<file path="config.mk">
export PLATFORM = ihp-sg13g2
export DESIGN_NAME = dmem_port
export DESIGN_NICKNAME = d
export VERILOG_FILES = /design/src/rtl/dmem_pkg.sv /design/src/rtl/dmem_lane.sv /design/src/rtl/dmem_port.sv
export SDC_FILE = /design/constraint.sdc
export NUM_CORES = 1
export LEC_CHECK = 0
export ABC_CLOCK_PERIOD_IN_PS = 1500
export BUFFER_PORTS_ARGS = -buffer_cell sg13g2_buf_2
export CAP_MARGIN = 20
export CORE_ASPECT_RATIO = 1.1
export CORE_MARGIN = 22
export CORE_UTILIZATION = 38
export DETAILED_ROUTE_END_ITERATION = 10
export SETUP_SLACK_MARGIN = 0.4
export SYNTH_ARGS = -nofsm -noshare
export SYNTH_HDL_FRONTEND = slang
export SYNTH_SLANG_ARGS = --single-unit
</file>
<file path="constraint.sdc">
create_clock -name clk -period 1.5 [get_ports clk]
set_clock_uncertainty 0.05 [all_clocks]
set_input_delay 0.15 -clock clk [delete_from_list [all_inputs] [get_ports clk]]
set_output_delay 0.15 -clock clk [all_outputs]
set_load 0.02 [all_outputs]
</file>
<file path="src/rtl/dmem_pkg.sv">
// Shared encodings for the data-memory port: funct3 widths, FSM states, store opcode.
package dmem_pkg;

    localparam logic [2:0] F3_B  = 3'b000;
    localparam logic [2:0] F3_H  = 3'b001;
    localparam logic [2:0] F3_W  = 3'b010;
    localparam logic [2:0] F3_BU = 3'b100;
    localparam logic [2:0] F3_HU = 3'b101;

    localparam logic [6:0] OP_STORE = 7'b0100011;

    typedef enum logic [2:0] {
        S_IDLE,
        S_RD,
        S_RESP,
        S_MERGE,
        S_WR
    } state_e;

endpackage

</file>
<file path="src/rtl/dmem_lane.sv">
// Byte/half lane steering: left-justified load extract, sub-word store merge,
// and legality check of an incoming request.
module dmem_lane
    import dmem_pkg::*;
(
    input  logic [2:0]  req_f3_i,
    input  logic [1:0]  req_off_i,
    input  logic        req_store_i,
    input  logic [1:0]  op_size_i,
    input  logic [1:0]  op_off_i,
    input  logic [31:0] word_i,
    input  logic [31:0] wdata_i,
    output logic [31:0] load_o,
    output logic [31:0] merge_o,
    output logic        misaligned_o
);

    // Extract the addressed lane to the top of the word, and splice store data into the old word.
    always_comb begin
        load_o  = word_i;
        merge_o = wdata_i;
        case (op_size_i)
            2'b00: begin
                load_o  = {word_i[{op_off_i, 3'b000} +: 8], 24'b0};
                merge_o = word_i;
                merge_o[{op_off_i, 3'b000} +: 8] = wdata_i[7:0];
            end
            2'b01: begin
                load_o  = {word_i[{op_off_i[1], 4'b0000} +: 16], 16'b0};
                merge_o = word_i;
                merge_o[{op_off_i[1], 4'b0000} +: 16] = wdata_i[15:0];
            end
            default: ;
        endcase
    end

    // Reject misaligned halves/words, unknown encodings and unsigned-width stores.
    always_comb begin
        misaligned_o = 1'b1;
        case (req_f3_i)
            F3_B:    misaligned_o = 1'b0;
            F3_H:    misaligned_o = req_off_i[0];
            F3_W:    misaligned_o = |req_off_i;
            F3_BU:   misaligned_o = req_store_i;
            F3_HU:   misaligned_o = req_store_i | req_off_i[0];
            default: misaligned_o = 1'b1;
        endcase
    end

endmodule

</file>
<file path="src/rtl/dmem_port.sv">
// Load/store responder for a single-port synchronous word SRAM; sub-word
// stores use read-modify-write and busy stalls the pipeline meanwhile.
module dmem_port
    import dmem_pkg::*;
#(
    parameter int unsigned XLEN = 32,
    parameter int unsigned AW   = 10
) (
    input  logic            clk,
    input  logic            reset,
    input  logic            req_valid,
    input  logic            is_store,
    input  logic [2:0]      funct3,
    input  logic [XLEN-1:0] addr,
    input  logic [31:0]     wdata,
    output logic            busy,
    output logic [31:0]     mem_data,
    output logic            load_done,
    output logic            misaligned,
    output logic            ram_en,
    output logic            ram_we,
    output logic [AW-1:0]   ram_addr,
    output logic [31:0]     ram_wdata,
    input  logic [31:0]     ram_rdata
);

    state_e      state_q, state_d;
    logic        store_q, store_d;
    logic [1:0]  size_q, size_d;
    logic [1:0]  off_q, off_d;
    logic [31:0] wd_q, wd_d;
    logic        ram_en_q, ram_en_d;
    logic        ram_we_q, ram_we_d;
    logic [AW-1:0] ram_addr_q, ram_addr_d;
    logic [31:0] ram_wdata_q, ram_wdata_d;
    logic [31:0] mem_data_q, mem_data_d;
    logic        load_done_q, load_done_d;
    logic        misaligned_q, misaligned_d;

    logic [31:0] lane_load, lane_merge;
    logic        req_bad;
    logic        unused_addr;

    // Upper address bits alias; they are intentionally not decoded.
    assign unused_addr = ^addr[XLEN-1:AW+2];

    dmem_lane u_lane (
        .req_f3_i     (funct3),
        .req_off_i    (addr[1:0]),
        .req_store_i  (is_store),
        .op_size_i    (size_q),
        .op_off_i     (off_q),
        .word_i       (ram_rdata),
        .wdata_i      (wd_q),
        .load_o       (lane_load),
        .merge_o      (lane_merge),
        .misaligned_o (req_bad)
    );

    // Next-state and registered-output logic for the access sequencer.
    always_comb begin
        state_d      = state_q;
        store_d      = store_q;
        size_d       = size_q;
        off_d        = off_q;
        wd_d         = wd_q;
        ram_en_d     = ram_en_q;
        ram_we_d     = ram_we_q;
        ram_addr_d   = ram_addr_q;
        ram_wdata_d  = ram_wdata_q;
        mem_data_d   = mem_data_q;
        load_done_d  = 1'b0;
        misaligned_d = 1'b0;
        case (state_q)
            S_IDLE: begin
                if (req_valid) begin
                    if (req_bad) begin
                        misaligned_d = 1'b1;
                    end else begin
                        store_d    = is_store;
                        size_d     = funct3[1:0];
                        off_d      = addr[1:0];
                        wd_d       = wdata;
                        ram_addr_d = addr[AW+1:2];
                        ram_en_d   = 1'b1;
                        if (is_store && funct3 == F3_W) begin
                            ram_we_d    = 1'b1;
                            ram_wdata_d = wdata;
                            state_d     = S_WR;
                        end else begin
                            ram_we_d = 1'b0;
                            state_d  = S_RD;
                        end
                    end
                end
            end
            S_RD: begin
                ram_en_d = 1'b0;
                state_d  = store_q ? S_MERGE : S_RESP;
            end
            S_RESP: begin
                mem_data_d  = lane_load;
                load_done_d = 1'b1;
                state_d     = S_IDLE;
            end
            S_MERGE: begin
                ram_wdata_d = lane_merge;
                ram_en_d    = 1'b1;
                ram_we_d    = 1'b1;
                state_d     = S_WR;
            end
            S_WR: begin
                ram_en_d = 1'b0;
                ram_we_d = 1'b0;
                state_d  = S_IDLE;
            end
            default: state_d = S_IDLE;
        endcase
    end

    // State and output registers; reset aborts any access in flight.
    always_ff @(posedge clk or negedge reset) begin
        if (!reset) begin
            state_q      <= S_IDLE;
            store_q      <= 1'b0;
            size_q       <= '0;
            off_q        <= '0;
            wd_q         <= '0;
            ram_en_q     <= 1'b0;
            ram_we_q     <= 1'b0;
            ram_addr_q   <= '0;
            ram_wdata_q  <= '0;
            mem_data_q   <= '0;
            load_done_q  <= 1'b0;
            misaligned_q <= 1'b0;
        end else begin
            state_q      <= state_d;
            store_q      <= store_d;
            size_q       <= size_d;
            off_q        <= off_d;
            wd_q         <= wd_d;
            ram_en_q     <= ram_en_d;
            ram_we_q     <= ram_we_d;
            ram_addr_q   <= ram_addr_d;
            ram_wdata_q  <= ram_wdata_d;
            mem_data_q   <= mem_data_d;
            load_done_q  <= load_done_d;
            misaligned_q <= misaligned_d;
        end
    end

    assign busy       = (state_q != S_IDLE);
    assign mem_data   = mem_data_q;
    assign load_done  = load_done_q;
    assign misaligned = misaligned_q;
    assign ram_en     = ram_en_q;
    assign ram_we     = ram_we_q;
    assign ram_addr   = ram_addr_q;
    assign ram_wdata  = ram_wdata_q;

endmodule

</file>
==> impl_metrics.yaml, run 1 <==
layout:
  layout_common_cells: "176 x buf_2, 115 x mux2_1, 112 x dfrbpq_1"
  area_delta_synth_final_pct: 48.9
  mostFrequentLayoutCell: "buf_2"
  antennaDiodeCount: 0
  utilization: 0.573
  final.fill_count: 1452
  drive_above_1_share: 0.326
  nets: 1018
  final_cell_area_sq_um: 16600
power:
  p_switching_w: 0.00483
  p_leak_nw: 945
  power.density_nw_per_um2: 1050
  p_int_w: 0.0126
  peakVddDrop_mv: 13.9
  seq_power_share: 0.402
  switching_share: 0.277
  comb_power_share: 0.342
  p_clk_frac: 0.256
logic_synthesis:
  synth_comb_area_leader: "multiplexers"
  yosys.area.top_type: "dfrbpq_1"
  synth_fp_nets: 656
  synth_compound_area_frac: 0.122
  synth_area_leaders: "dfrbpq_1 52%, mux2_1 19%, a22oi_1 4.3%, a221oi_1 3.0%, o21ai_1 2.8%"
  netlist_instances: 553
  yosysSeqAreaShare: 0.520
  yosys.area_share.xor_xnor: 0
  netlist-cell-type-count: 27
  yosysTopAreaCellShare: 0.520
  synth_warnings: 1
  synthMuxAreaShare: 0.188
  syn_area_sq_um: 11100
  syn_avg_cell_area_sq_um: 20.1
  ys_ff_latch: 118
  synthSimpleGateAreaFrac: 0.0880
die:
  fp.dieW_microns: 207
  taps: 0
  start_util: 0.385
  die-area_sq_um: 46300
  core_sq_um: 28900
  rows: 47
  io_pins: 182
  die_h_microns: 223
clock_tree:
  clock-sinks: 118
  clock_path_buffers: 3
  cts_max_level: 5
  clk_latency_ns: 0.38
  cts_tree: "done"
  numCtsBuffers: 49
  cts_root_buf: "buf_8"
  clkTransAtPathRegs_ns: 0.02
worst_setup_path:
  arrival_ns: 1.41
  start_kind: "flip-flop"
  r2r-end: "ram_wdata[26]"
  critical-path-top-delay-family: "buffers and inverters"
  endpoint_kind: "flip-flop"
  path_cells: "nor3_2, nand4_1, a22oi_1, buf_4, buf_8, mux2_1"
  critPathBufInv: 2
  crit_required_ns: 1.70
  max_stage_delay_ns: 0.20
  path_max_fanout: 5
  r2r_start: "state_q[0]"
  slowest_stage: "dfrbpq_2"
  crit_start: "state_q[0]"
  reg2reg_depth: 6
  criticalPathCategory: "reg2reg"
  regToRegSetupSlack_ns: 0.28
route:
  wl_per_cell_microns: 35.0
  drt_wl_total_mm: 32.3
  dr.pass1.iters: 5
  drt_iter0_drc: 374
  vias: 5766
  ant_nets: 0
  vias_per_cell: 6.24
  route.detailed.drc: 0
sta:
  fanout_violations: 1
  fin_tns_setup_ns: 0
  rsz0062_at_grt: "true"
  drv_slew: 0
  slew_headroom: 0.903
  tightest_slew_ns: 0.243
  fmax_mhz: 821
  fin_crit_ns: 1.22
  fin_crit_sh: 0.812
  hold_ws_ns: 0.0278
  setup_viol: 0
  hold_viol_final: 0
  timing.final.ws_setup_ns: 0.283
run_status:
  violations: "max-fanout violations"
  status: "finished, violations left"
run:
  max_cap_violations: 0
hold_path:
  worstHoldEndpoint: "mem_data[28]"
  hold_start: "ram_rdata[28]"
  holdPathStages: 4
  hold_class: "in2reg"
place:
  port-buffer-count: 161
  place_congestion: 0.570
  placed_area_sq_um: 12600
  dp_hpwl_mm: 23.8
  dp_slack_ns: 0.0707
global_route:
  grt_max_degree: 17
  grt_pass1_wl_mm: 47.0
  grt-ovfl-total: 0
  grt_pass1_vias: 5947
  grt_usage: 0.0916
  antenna_found_initial: 0
## layout make-up
| cell class | count | area, sq um | share of cell area |
|---|---|---|---|
| sequential | 118 | 5790 | 0.350 |
| inverter | 36 | 198 | 0.0119 |
| clock inverter | 10 | 54.4 | 0.00329 |
| timing repair buffer | 360 | 4510 | 0.272 |
| multi-input combinational | 350 | 4490 | 0.271 |
| clock buffer | 50 | 1510 | 0.0913 |
## registers in the layout (all words and copies together), names as in the netlist
name / count
state_q: 3
mem_data: 32
ram_wdata: 32
ram_en: 1
load_done: 1
wd_q: 32
store_q: 1
ram_we: 1
size_q: 2
ram_addr: 10
off_q: 2
misaligned: 1
## worst register-to-register path, stage by stage, from the launching register on
cell      delay [ns]
dfrbpq_2        0.20
nor3_2          0.12
nand4_1         0.11
a22oi_1         0.19
buf_4           0.18
buf_8           0.09
mux2_1          0.16
## cells in the mapped netlist, drive strengths merged
master and instances:
a21o 6, a21oi 18, a221oi 23, a22oi 44, and2 17, and3 10
buf 49, dfrbpq 118, inv 36, mux2 115, nand2 21, nand2b 2
nand3 17, nand3b 3, nand4 2, nor2 27, nor2b 7, nor3 1
nor4 1, o21ai 34, or2 2
## cells by family (layout without fill, tap and decap cells)
group / count (synthesis) / count (layout)
buf+inv: 85 / 456
flops: 118 / 118
compound gates: 125 / 125
simple gates: 110 / 110
mux: 115 / 115
## worst max path at each step
stage | to | slack [ns] | cells past startpoint
finish | ram_wdata[26] | 0.28 | 6
global route | ram_wdata[9] | 0.23 | 8
CTS | busy | 0.31 | 5
detailed placement | ram_wdata[5] | 0.07 | 7
global placement | ram_wdata[5] | 0.12 | 6
floorplan | ram_wdata[10] | 0.34 | 7
## metrics by stage
stage                     power [W]  instances
after floorplan              0.0101        553
after global placement       0.0116        753
after detailed placement     0.0118        753
after CTS                    0.0170        914
after global routing         0.0181        924
final                        0.0174        924
## layer usage
metal   track usage  up-vias  routed length [microns]
Metal2        0.230     2720                    17100
Metal5            0        -                        0
Metal4      0.00366        0                     1430
Metal3        0.142      214                    13800
Metal1            -     2832                        -
## power by group through the flow
stage	combinational, W	sequential [W]	clock, W
2_1_floorplan	0.00285	0.00725	0
5_1_grt	0.00635	0.00711	0.00464
6_report	0.00596	0.00700	0.00447
3_5_place_dp	0.00477	0.00699	0
3_3_place_gp	0.00467	0.00695	0
4_1_cts	0.00554	0.00698	0.00447
## repair_timing
action	in CTS	in global routing
setup endpoints to repair	116	105
setup buffers	29	10
gates resized for setup	89	43
pin swaps	24	16
hold buffers	72	0
hold endpoints to repair	79	0
Power figures use the tool's default switching activity.
==> inputs of run 2 (changes only) <==
ABC_AREA = 1   (was unset)
ABC_CLOCK_PERIOD_IN_PS = 1030   (was 1500)
clock period = 1.03 ns   (was 1.5 ns; I/O delays follow)
==> run 2 against run 1 <==
Net effect: the run ends with max-fanout violations, negative setup slack unresolved; first-iteration DRC count is 31% higher; die area increased by 7.9%; flip-flop and latch count is the same; sequential share of layout area decreased by 7.7 points; critical path depth increased by 3; worst setup slack lost 0.51 ns; wire length up 29%; clock power grew 48%; critical path type unchanged; critical endpoint is now wd_q[14]; largest cell class is now buffers; highest routed layer is now Metal5.
==> impl_metrics.yaml, run 2 <==
layout:
  area_delta_synth_final_pct: 77.5
  layout_common_cells: "162 x buf_1, 159 x nand2_1, 149 x buf_8"
  stdcell_count: 1379
  utilization: 0.686
  drive_above_1_share: 0.430
  nets: 1472
  final.fill_count: 1405
  multiInputGateArea_sq_um: 5860
  mostFrequentLayoutCell: "buf_1"
  regArea_sq_um: 5930
  antennaDiodeCount: 0
worst_setup_path:
  regToRegSetupSlack_ns: -0.23
  r2r-end: "wd_q[14]"
  max_stage_delay_ns: 0.19
  path_max_fanout: 8
  cpMostUsedCell: "nand2_2"
  reg2reg_depth: 9
  slowest_stage: "dfrbpq_2"
  endpoint_kind: "flip-flop"
  crit_required_ns: 1.21
  criticalPathCategory: "reg2reg"
  start_kind: "flip-flop"
  path_cells: "nor2_2, nand2_2, nor2b_2, buf_1, nand2_2, buf_2, buf_8, buf_16, o21ai_1"
  arrival_ns: 1.44
  r2r_start: "state_q[2]"
hold_path:
  worstHoldEndpoint: "ram_wdata[16]"
  hold_class: "in2reg"
  hold_start: "ram_rdata[16]"
  holdPathStages: 5
sta:
  fmax_mhz: 794
  rsz0062_at_grt: "true"
  fin_tns_setup_ns: -16.16
  setup_viol: 116
  tightest_slew_ns: 0.245
  timing.final.ws_setup_ns: -0.229
  slew_headroom: 0.902
  fin_crit_ns: 1.26
  hold_viol_final: 0
  fanout_violations: 1
  drv_slew: 0
  hold_ws_ns: 0.0163
  fin_crit_sh: 1.22
die:
  io_pins: 182
  start_util: 0.386
  rows: 49
  die_h_microns: 232
  die-area_sq_um: 49900
  core_sq_um: 31700
  taps: 0
  fp.dieW_microns: 215
route:
  drt_iter0_drc: 489
  wl_metal4_mm: 2.66
  vias_per_cell: 5.67
  vias: 7825
  route.detailed.drc: 0
  ant_nets: 0
  dr.pass1.iters: 7
  wl_per_cell_microns: 30.2
  drt_wl_total_mm: 41.6
  wl_metal2_mm: 21.8
  wl_metal3_mm: 17.1
logic_synthesis:
  netlist_instances: 850
  synth_warnings: 1
  ys_ff_latch: 118
  yosysMostFrequentCell: "nand2_1"
  netlist-cell-type-count: 26
  synth_common_cells: "204 x nand2_1, 118 x dfrbpq_1, 86 x nand3_1"
  synth_fp_nets: 953
  syn_area_sq_um: 12200
  syn_avg_cell_area_sq_um: 14.4
  yosysSeqAreaShare: 0.473
  ys.flop_type: "dfrbpq_1"
  yosys.area.top_type: "dfrbpq_1"
  synth_area_leaders: "dfrbpq_1 47%, nand2_1 12%, nand3_1 6.4%, nor2_1 4.5%, inv_1 3.7%"
  yosysTopAreaCellShare: 0.473
global_route:
  use_metal2: 0.266
  grt_usage: 0.105
  busiest_layer: "Metal2"
  gr-usage-metal3: 0.160
  antenna_found_initial: 0
  grt_pass1_vias: 7788
  grt-ovfl-total: 0
  metal4_usage: 0.00599
  grt_pass1_wl_mm: 58.4
  grt_max_degree: 17
clock_tree:
  clock_path_buffers: 3
  cts_max_level: 5
  cts_root_buf: "buf_8"
  clock-sinks: 118
  clk_latency_ns: 0.38
  cts_tree: "done"
  clkTransAtPathRegs_ns: 0.03
  numCtsBuffers: 49
run:
  max_cap_violations: 0
power:
  peakVddDrop_mv: 52.1
  power.density_nw_per_um2: 1390
  finalPower_w: 0.0303
  p_leak_nw: 888
run_status:
  status: "finished, violations left"
  violations: "max-fanout violations, negative setup slack"
place:
  place_congestion: 0.526
  dp_hpwl_mm: 26.9
  port-buffer-count: 161
  dp_cells: 1119
run 2: cell types whose count changed after synthesis, sizes merged, moves of 17 or more:
cell / previous run / this run
nand2: 21 / 232
mux2: 115 / 19
nand3: 17 / 86
nor2: 27 / 86
inv: 36 / 88
a21oi: 18 / 49
nor2b: 7 / 31
a221oi: 23 / 0
a22oi: 44 / 23
and2: 17 / 0
nor3: 1 / 18
run 2: metal layers:
layer / part of all wire / up-vias
Metal1: - / 3877
Metal2: 0.52 / 3589
Metal3: 0.41 / 355
Metal4: 0.064 / 4
Metal5: 0.0016 / -
run 2: worst max path at each step:
stage               start             to  slack (ns)  cells past startpoint
2_1_floorplan  state_q[0]  ram_wdata[21]       -0.02                     10
3_3_place_gp    funct3[0]  ram_wdata[21]       -0.13                     10
3_5_place_dp    funct3[0]   ram_wdata[8]       -0.14                     10
4_1_cts         size_q[1]  ram_wdata[12]       -0.13                      8
5_1_grt        state_q[2]       wd_q[14]       -0.27                     10
6_report       state_q[2]       wd_q[14]       -0.23                      9
run 2: power breakdown:
group,switching [W],internal (W),total [W]
clock,0.00197,0.00465,0.00662
sequential,0.00111,0.00926,0.0104
combinational,0.00592,0.00736,0.0133
total,0.00900,0.0213,0.0303
run 2: metrics by stage:
step                      instance area [sq um]  worst slack (ns)
after detailed placement                  14800            -0.139
after global routing                      21700            -0.271
after global placement                    14800            -0.125
after floorplan                           12800           -0.0177
final                                     21700            -0.229
after CTS                                 20800            -0.128
run 2: final cells by class:
cell class                      count  share of cell area
Multi-Input combinational cell    596               0.270
Inverter                           88              0.0251
Clock inverter                     10             0.00251
Clock buffer                       51              0.0700
Timing Repair Buffer              516               0.359
Sequential cell                   118               0.273
run 2: what timing repair did:
action,CTS,global route
gates resized for setup,311,79
endpoints found under the hold margin,102,0
setup buffers,74,45
pin swaps,45,48
hold buffers,80,0
endpoints found under the setup margin,197,197
run 2: critical path: cells and delay by family (launching register included):
kind / cells / cell delay (ns)
and+or+nand+nor: 4 / 0.37
AOI/OAI and AO/OA: 1 / 0.10
buffers and inverters: 4 / 0.39
DFF: 1 / 0.19
run 2: kinds of logic after synthesis:
family / after synthesis / synth area share
flip-flops: 118 / 0.473
multiplexers: 19 / 0.0282
buffers and inverters: 136 / 0.0973
AND/OR/NAND/NOR: 465 / 0.310
AO/OA/AOI/OAI: 112 / 0.0922
